===== config.mk =====
export PLATFORM = asap7
export DESIGN_NAME = cpu_seq
export DESIGN_NICKNAME = d
export VERILOG_FILES = /design/src/rtl/cpu_seq.sv
export SDC_FILE = /design/constraint.sdc
export NUM_CORES = 1
export LEC_CHECK = 0
export BUFFER_PORTS_ARGS = -buffer_cell BUFx2_ASAP7_75t_R
export CAP_MARGIN = 0
export CORE_ASPECT_RATIO = 1.75
export CORE_MARGIN = 1
export CORE_UTILIZATION = 50
export CORNER = TC
export CTS_BUF_LIST = BUFx2_ASAP7_75t_R BUFx4_ASAP7_75t_R BUFx8_ASAP7_75t_R
export DETAILED_ROUTE_END_ITERATION = 6
export GPL_TIMING_DRIVEN = 0
export MAX_ROUTING_LAYER = M5
export PLACE_DENSITY = 0.83
export REMOVE_ABC_BUFFERS = 1
export SYNTH_ARGS = -nofsm -noshare
export SYNTH_HDL_FRONTEND = slang
export SYNTH_SLANG_ARGS = --single-unit

===== constraint.sdc =====
# times in ps, capacitances in fF
create_clock -name clk -period 400 [get_ports clk]
set_input_delay 20 -clock clk [delete_from_list [all_inputs] [get_ports clk]]
set_output_delay 20 -clock clk [all_outputs]
set_load 1 [all_outputs]

===== src/rtl/cpu_seq.sv =====
// Multi-cycle sequencer for the 8-bit four-register CPU: owns A-D, carry and PC,
// fetches from a synchronous instruction ROM and commits the combinational datapath results.
module cpu_seq #(
    parameter int PC_W = 6
) (
    input  logic            clk,
    input  logic            rst,
    input  logic            start,
    input  logic            step,
    input  logic            load_en,
    input  logic [1:0]      load_sel,
    input  logic [7:0]      load_data,
    output logic            imem_rd,
    output logic [PC_W-1:0] imem_addr,
    input  logic [4:0]      imem_data,
    output logic [7:0]      comb_ain,
    output logic [7:0]      comb_bin,
    output logic [7:0]      comb_cin,
    output logic [7:0]      comb_din,
    output logic            comb_carryin,
    output logic [3:0]      comb_op,
    input  logic [7:0]      comb_aout,
    input  logic [7:0]      comb_bout,
    input  logic [7:0]      comb_cout,
    input  logic [7:0]      comb_dout,
    input  logic            comb_carryout,
    output logic            busy,
    output logic            done,
    output logic [PC_W-1:0] pc,
    output logic [7:0]      reg_a,
    output logic [7:0]      reg_b,
    output logic [7:0]      reg_c,
    output logic [7:0]      reg_d,
    output logic            carry
);

    typedef enum logic [2:0] {S_IDLE, S_FETCH, S_DECODE, S_EXEC, S_DONE} state_t;

    state_t     state;
    logic [3:0] ir;
    logic       step_mode;

    always_ff @(posedge clk) begin
        if (rst) begin
            state     <= S_IDLE;
            reg_a     <= '0;
            reg_b     <= '0;
            reg_c     <= '0;
            reg_d     <= '0;
            carry     <= 1'b0;
            pc        <= '0;
            ir        <= '0;
            step_mode <= 1'b0;
            imem_rd   <= 1'b0;
            busy      <= 1'b0;
            done      <= 1'b0;
        end else begin
            case (state)
                S_IDLE: begin
                    // start outranks step when both arrive together
                    if (start || step) begin
                        state     <= S_FETCH;
                        step_mode <= !start;
                        imem_rd   <= 1'b1;
                        busy      <= 1'b1;
                    end
                end
                S_DONE: begin
                    if (start || step) begin
                        pc        <= '0;
                        state     <= S_FETCH;
                        step_mode <= !start;
                        imem_rd   <= 1'b1;
                        busy      <= 1'b1;
                        done      <= 1'b0;
                    end
                end
                S_FETCH: begin
                    imem_rd <= 1'b0;
                    state   <= S_DECODE;
                end
                S_DECODE: begin
                    ir <= imem_data[3:0];
                    // a halt word leaves pc pointing at itself
                    if (imem_data[4]) begin
                        state <= S_DONE;
                        busy  <= 1'b0;
                        done  <= 1'b1;
                    end else begin
                        state <= S_EXEC;
                    end
                end
                S_EXEC: begin
                    reg_a <= comb_aout;
                    reg_b <= comb_bout;
                    reg_c <= comb_cout;
                    reg_d <= comb_dout;
                    carry <= comb_carryout;
                    pc    <= pc + PC_W'(1);
                    if (step_mode) begin
                        state <= S_IDLE;
                        busy  <= 1'b0;
                    end else begin
                        state   <= S_FETCH;
                        imem_rd <= 1'b1;
                    end
                end
                default: state <= S_IDLE;
            endcase

            // host writes only land while the sequencer is parked
            if (load_en && (state == S_IDLE || state == S_DONE)) begin
                case (load_sel)
                    2'd0: reg_a <= load_data;
                    2'd1: reg_b <= load_data;
                    2'd2: reg_c <= load_data;
                    2'd3: reg_d <= load_data;
                endcase
            end
        end
    end

    assign imem_addr    = pc;
    assign comb_ain     = reg_a;
    assign comb_bin     = reg_b;
    assign comb_cin     = reg_c;
    assign comb_din     = reg_d;
    assign comb_carryin = carry;
    assign comb_op      = (state == S_EXEC) ? ir : 4'h0;

endmodule


==> results of run 1 <==
flip-flops by register name, summed over array words and instances, names as in the netlist:
signal     count
comb_ain       8
comb_cin       8
comb_bin       8
ir             4
step_mode      1
carry          1
comb_din       8
busy           1
imem_rd        1
done           1
imem_addr      6
state          3
critical path: stages, from the launching register on:
cell and delay (ps):
DFFHQNx1_ASAP7_75t_R 93, INVx1_ASAP7_75t_R 41, AND3x1_ASAP7_75t_R 134, AND2x2_ASAP7_75t_R 50, OA21x2_ASAP7_75t_R 23
power by group:
group	switching [mW]	internal [mW]	leakage, nW
Combinational	0.0430	0.0538	40.1
Sequential	0.00714	0.164	11.1
Clock	0.0436	0.0312	0.836
final cells by class:
| class | instances | area, um^2 | area share |
|---|---|---|---|
| multi-input cells | 197 | 20.14 | 0.3789 |
| clock buffers | 6 | 0.6853 | 0.01289 |
| inverters | 60 | 2.639 | 0.04966 |
| well taps | 88 | 2.566 | 0.04829 |
| flip-flops and latches | 50 | 14.58 | 0.2743 |
| repair buffers | 172 | 12.54 | 0.2359 |
Yosys cell counts (all sizes together):
master / number / share of area
OAI21: 1 / 0.0028
AND2: 33 / 0.071
AOI21: 3 / 0.0084
DFFHQN: 50 / 0.35
NOR2: 7 / 0.015
AND4: 3 / 0.0077
OR4: 14 / 0.035
OR5: 1 / 0.0028
INV: 60 / 0.064
OR3: 6 / 0.013
AOI211: 8 / 0.034
OA22: 1 / 0.0035
NAND3: 2 / 0.0077
OA211: 13 / 0.036
NAND2: 10 / 0.025
OA21: 60 / 0.15
AO221: 1 / 0.0035
AO21: 29 / 0.061
OR2: 3 / 0.0063
BUF: 55 / 0.10
AND3: 2 / 0.0042
worst min path at each step:
stage	end	startpoint	slack, ps	cells past startpoint
after floorplan	imem_addr[2]	rst	15	1
after global placement	state[2]	step	54	3
after detailed placement	state[2]	step	54	3
after CTS	comb_bin[4]	comb_bout[4]	0.1	3
after global routing	comb_ain[0]	comb_aout[0]	0.1	3
final	comb_ain[0]	comb_aout[0]	2	3
metal layers:
metal	routed length, um	GRT usage
M4	90	0.03203
M7	0	-
M6	0	-
M5	58	0.03888
M2	362	0.1970
M3	496	0.2022
stage by stage:
step | total power, mW | hold WS, ps | instance area, um^2 | setup WS [ps] | util
after CTS | 0.3404 | 0.1081 | 51.83 | 34.32 | 0.6362
after global routing | 0.3526 | 0.1168 | 53.14 | 14.29 | 0.6523
final | 0.3425 | 2.448 | 53.14 | 28.85 | 0.6523
after global placement | 0.2665 | 53.76 | 49.91 | 40.57 | 0.6126
after detailed placement | 0.2678 | 53.95 | 49.91 | 34.62 | 0.6126
after floorplan | 0.2325 | 14.71 | 37.35 | 88.86 | -
cells by family (layout without fill, tap and decap cells):
logic type,Yosys count,in the layout,synth area share
flops,50,50,0.3509
compound gates,116,116,0.2968
buf+inv,115,238,0.1646
simple gates,81,81,0.1877
what timing repair did:
item | 4_1_cts | 5_1_grt
endpoints found under the hold margin | 16 | 18
hold buffers | 17 | 18
gates resized for setup | 0 | 0
==> summary.md, run 1 <==
| Metric | Value |
|---|---|
| Site row count | `between 40 and 50` |
| Wire length reported by the detailed router | `between 1000 and 1500 um` |
| Final cycle utilization of the critical path | `0.9279` |
| Setup clock skew after layout | `around 3.2 ps` |
| Worst hold-check path type | `in -> reg` |
| Count of max-cap constraint violations | `0` |
| GRT Residual Overflow | `0` |
| Filler cell count in the final layout | `440` |
| Width of the die | `~9 um` |
| Number of distinct library cells after synthesis | `30` |
| Post-placement cell count | `about 530` |
| Total negative setup slack | `0 ps` |
| Internal reg-to-reg setup slack | `between 20 and 30 ps` |
| CTS HTree Levels | `2` |
| Synthesized cell area | `41.55 um^2` |
| Slew Limit Fails | `0` |
| Crit path from | `state[0]` |
| Chip Height | `roughly 14 um` |
| Maximum number of pins on one net before global-route repair | `44` |
| Maximum fanout along the worst path | `39` |
| Routed via count | `about 3500` |
| Layout cell share with drive strength beyond 1 | `0.6103` |
| I/O pin total | `around 140` |
| End of the critical path | `comb_ain[1]` |
| Clk sink count | `50` |
| Outcome | `finished clean` |
| Final setup vio count | `0` |
| Worst Setup End Kind | `flop` |
| Routed Antenna Nets | `0` |
| Leakage | `52.01 nW` |
| Post-CTS Setup Bufs | `0` |
| Layout area overhead | `27.89%` |
| First-pass GRT wire length | `1536 um` |
| Transition time at the pin with the least slew margin | `roughly 280 ps` |
| Total global routing track utilization | `0.1261` |
| Reg-to-Reg End | `comb_ain[1]` |
| Number of iterations in the first detailed-routing pass | `4` |
| Count of cells along the worst register-to-register path | `4` |
| Total number of yosys warnings | `1` |
| Critical path data arrival time | `between 400 and 500 ps` |
| Most used cells in the layout excluding fill and tap cells | `BUFx2_ASAP7_75t_R (172), OA21x2_ASAP7_75t_R (60), INVx1_ASAP7_75t_R (59), DFFHQNx1_ASAP7_75t_R (50), AND2x2_ASAP7_75t_R (32)` |
| Post-detail-place hpwl | `around 740 um` |
| Number of nets at the end of the flow | `around 540` |
| Endpoint required time on the critical path | `446 ps` |
| Period minus WS final | `371.2 ps` |
| RSZ-0062 raised after global routing | `no` |
| Final antenna diode count | `0` |
| Full die area | `approximately 120 um^2` |
| Source-to-sink clock delay at the later pin of the worst-skew pair | `around 57 ps` |
| Clock Path Buffers | `2` |
| Clock slew at the register clock pins of the worst setup and hold paths | `26 ps` |
| Vias in the first global route | `approximately 3400` |
| PortBufs | `137` |
| Final cell count without fillers | `about 570` |
| Routed len/inst | `1.759 um` |
| Type of origin of the critical path | `flop` |
| Fmax | `between 2000 and 3000 MHz` |
| Starting DRT DRC Count | `62` |
| Standard cell core area | `between 80 and 90 um^2` |
| Seq cells post-synth | `50` |
| Power density over the cells | `6445 nW/um^2` |
| Detail-routed via count per cell | `between 6 and 7` |
| Slew Limit Headroom | `0.1267` |
| CTS tree | `built` |
| Starting utilization of the core area | `0.5100` |
| Total count of hold-check failures in the final report | `0` |
| Worst ir drop on vdd | `around 1500 uV` |
| Most frequent standard cell in the layout excluding fill and tap cells | `BUFx2_ASAP7_75t_R` |
| Placer's final routability congestion estimate | `0.6057` |
| Root buffer cell | `BUFx4_ASAP7_75t_R` |
| Gate count of the mapped netlist | `around 360` |
| Portion of the post-synthesis area used by sequential elements | `0.3509` |
| TritonCTS buffer count | `5` |
| Launch instance of the worst register-to-register path | `state[0]` |
| Start-to-end type of the worst setup path | `reg -> reg` |
| Mean area per synthesized cell | `between 0.1 and 0.15 um^2` |
| Total DRC errors in the routed layout | `0` |
Note: power is estimated with default switching activity, not from simulation.
==> run 2, diff against run 1 <==
Settings changed: CORE_MARGIN 1 to 1.5.
==> summary.md, run 2 (synthesis results as in run 1) <==
| Metric | Value |
|---|---|
| Setup slack after placement | `38.50 ps (+3.879 ps)` |
| Worst path cell trace | `INVx1 > AND3x1 > AND2x2 > OA21x2` |
| Power share of the sequential group | `0.489 (-0.010)` |
| CTS tree | `built` |
| Critical path data arrival time | `418 ps (about the same)` |
| Hold Path End | `comb_din[7]` |
| Maximum number of pins on one net before global-route repair | `44 (unchanged)` |
| Transition time at the pin with the least slew margin | `270.9 ps (-8.542 ps)` |
| Total count of hold-check failures in the final report | `0 (unchanged)` |
| Starting utilization of the core area | `0.5100 (unchanged)` |
| Wire length reported by the detailed router | `1085 um (+7.6%)` |
| Standard cell core area | `81.47 um^2 (unchanged)` |
| WL M2 | `351 um (-3.0%)` |
| Power density over the cells | `6523 nW/um^2 (+1.2%)` |
| Detail-routed via count per cell | `6.195 (+1.6%)` |
| Final cycle utilization of the critical path | `0.9283 (about the same)` |
| Worst Setup End Kind | `flop` |
| Type of origin of the critical path | `flop` |
| Highest cell delay on the worst timing path | `137 ps (+2 ps)` |
| Cell depth of the worst min-delay path | `3 (unchanged)` |
| GRT Residual Overflow | `0 (unchanged)` |
| Period minus WS final | `371.3 ps (+0.1809 ps)` |
| Full die area | `148.9 um^2 (+19%)` |
| PortBufs | `137 (unchanged)` |
| TritonCTS buffer count | `5 (unchanged)` |
| First-pass GRT wire length | `1678 um (+9.2%)` |
| Final cell utilization of the core | `0.6575 (+0.005189)` |
| Amount of wire on M4 after detailed routing | `85 um (-5.6%)` |
| RSZ-0062 raised after global routing | `no` |
| Fmax | `2693 MHz (about the same)` |
| Most frequent standard cell in the layout excluding fill and tap cells | `BUFx2_ASAP7_75t_R` |
| I/O pin total | `138 (unchanged)` |
| Launch instance of the worst register-to-register path | `state[0]` |
| Post-detail-place hpwl | `816 um (+10%)` |
| Kind of cell with the highest combined delay on the critical path | `simple AND/OR/NAND/NOR gates` |
| Start-to-end type of the worst setup path | `reg -> reg` |
| Total negative setup slack | `0 ps (unchanged)` |
| CTS HTree Levels | `2 (unchanged)` |
| Slew Limit Fails | `0 (unchanged)` |
| Filler cell count in the final layout | `431 (-2.0%)` |
| Clock Path Buffers | `2 (unchanged)` |
| Width of the die | `9.891 um (+11%)` |
| Starting DRT DRC Count | `52 (-16%)` |
| Post-CTS Setup Bufs | `0 (unchanged)` |
| Site row count | `44 (unchanged)` |
| Total global routing track utilization | `0.1140 (-0.01209)` |
| Endpoint required time on the critical path | `446 ps (about the same)` |
| Net Sw Power | `97.28 uW (+3.8%)` |
| Number of nets at the end of the flow | `543 (+0.74%)` |
| Share of total power in combinational logic | `0.280 (-0.003)` |
| Switching portion of total power | `0.2784 (+0.004691)` |
| Setup clock skew after layout | `3.405 ps (+0.2150 ps)` |
| Layout area overhead | `28.91%` |
| Clock slew at the register clock pins of the worst setup and hold paths | `28 ps (+3 ps)` |
| Worst hold-check path type | `in -> reg` |
| Reg-to-Reg End | `comb_cin[1]` |
| Final antenna diode count | `0 (unchanged)` |
| Routed len/inst | `1.874 um (+6.5%)` |
| Total DRC errors in the routed layout | `0 (unchanged)` |
| Slew Limit Headroom | `0.1534 (+0.02669)` |
| Placer's final routability congestion estimate | `0.5886 (-2.8%)` |
| Vias in the first global route | `3539 (+3.8%)` |
| Worst ir drop on vdd | `2131 uV (+39%)` |
| Critical Path Slowest Stage Cell | `AND3x1_ASAP7_75t_R` |
| Buffers & Inverters on Critical Path | `1 (unchanged)` |
| Leakage | `52.40 nW (+0.75%)` |
| Layout cell share with drive strength beyond 1 | `0.6151 (+0.004762)` |
| Count of max-cap constraint violations | `0 (unchanged)` |
| Routed Antenna Nets | `0 (unchanged)` |
| Clk sink count | `50 (unchanged)` |
| Internal Dissipation | `252.1 uW (+1.4%)` |
| Maximum fanout along the worst path | `39 (unchanged)` |
| Hold path startpoint | `load_data[7]` |
| Number of iterations in the first detailed-routing pass | `3 (-1)` |
| Source-to-sink clock delay at the later pin of the worst-skew pair | `58 ps (about the same)` |
| Final setup vio count | `0 (unchanged)` |
| Outcome | `finished clean` |
| Final worst-path setup slack | `28.67 ps (-0.1809 ps)` |
| Most used cells in the layout excluding fill and tap cells | `BUFx2_ASAP7_75t_R (177), OA21x2_ASAP7_75t_R (60), INVx1_ASAP7_75t_R (59), DFFHQNx1_ASAP7_75t_R (50), AND2x2_ASAP7_75t_R (32)` |
| M3 wire len | `552 um (+11%)` |
| Root buffer cell | `BUFx4_ASAP7_75t_R` |
| Count of cells along the worst register-to-register path | `4 (unchanged)` |
| Chip Height | `15.06 um (+7.1%)` |
| Routed via count | `3587 (+2.6%)` |
| Clock share of power | `0.231 (+0.013)` |
| Internal reg-to-reg setup slack | `29 ps (about the same)` |
==> run 2: cell types whose count changed in the layout (fill, tap and decap cells not counted), sizes merged <==
| cell | change |
|---|---|
| BUF | +5 |
| INV | +1 |
==> run 2: what timing repair did <==
item | CTS | global route
gates resized for setup | 0 | 0
hold endpoints to repair | 38 | 1
hold buffers | 38 | 1
==> run 2: area by class of cell <==
class	instances	area (um^2)	area share
repair buffers	176	12.83	0.2395
multi-input cells	197	20.14	0.3759
well taps	88	2.566	0.04790
flip-flops and latches	50	14.58	0.2722
inverters	60	2.639	0.04927
clock inverters	1	0.05832	0.001089
clock buffers	7	0.7582	0.01415
==> run 2: worst max-delay path by stage <==
stage	cells after the start	slack, ps	from	endpoint
floorplan	4	89	state[0]	comb_ain[0]
global placement	4	45	state[0]	comb_cin[5]
detailed placement	4	39	state[0]	comb_cin[3]
CTS	4	38	state[0]	comb_cin[3]
global route	4	20	state[0]	comb_cin[1]
finish	4	29	state[0]	comb_cin[1]
==> run 2: power groups by stage <==
stage / combinational [mW] / clock [mW] / sequential [mW]
final: 0.0979 / 0.0807 / 0.171
after global routing: 0.103 / 0.0847 / 0.172
after CTS: 0.0979 / 0.0819 / 0.171
after detailed placement: 0.0910 / 0 / 0.177
after global placement: 0.0901 / 0 / 0.177
after floorplan: 0.0562 / 0 / 0.176
==> run 2: worst reg2reg max path: stages (launching register included) <==
cell,delay (ps)
DFFHQNx1_ASAP7_75t_R,95
INVx1_ASAP7_75t_R,41
AND3x1_ASAP7_75t_R,137
AND2x2_ASAP7_75t_R,63
OA21x2_ASAP7_75t_R,24
==> run 2: stage by stage <==
step                cell area [um^2]  hold WS [ps]  power, mW  instances
global placement               49.91         53.45     0.2672        532
CTS                            53.49       0.03344     0.3506        578
floorplan                      37.35         14.71     0.2325        307
global route                   53.57         2.010     0.3590        579
finish                         53.57         2.911     0.3494        579
detailed placement             49.91         53.59     0.2683        532
==> run 2: per-layer routing <==
metal,GRT usage,part of all wire
M7,-,0
M2,0.1534,0.32
M4,0.02898,0.078
M6,-,0
M5,0.05198,0.088
M3,0.1909,0.51
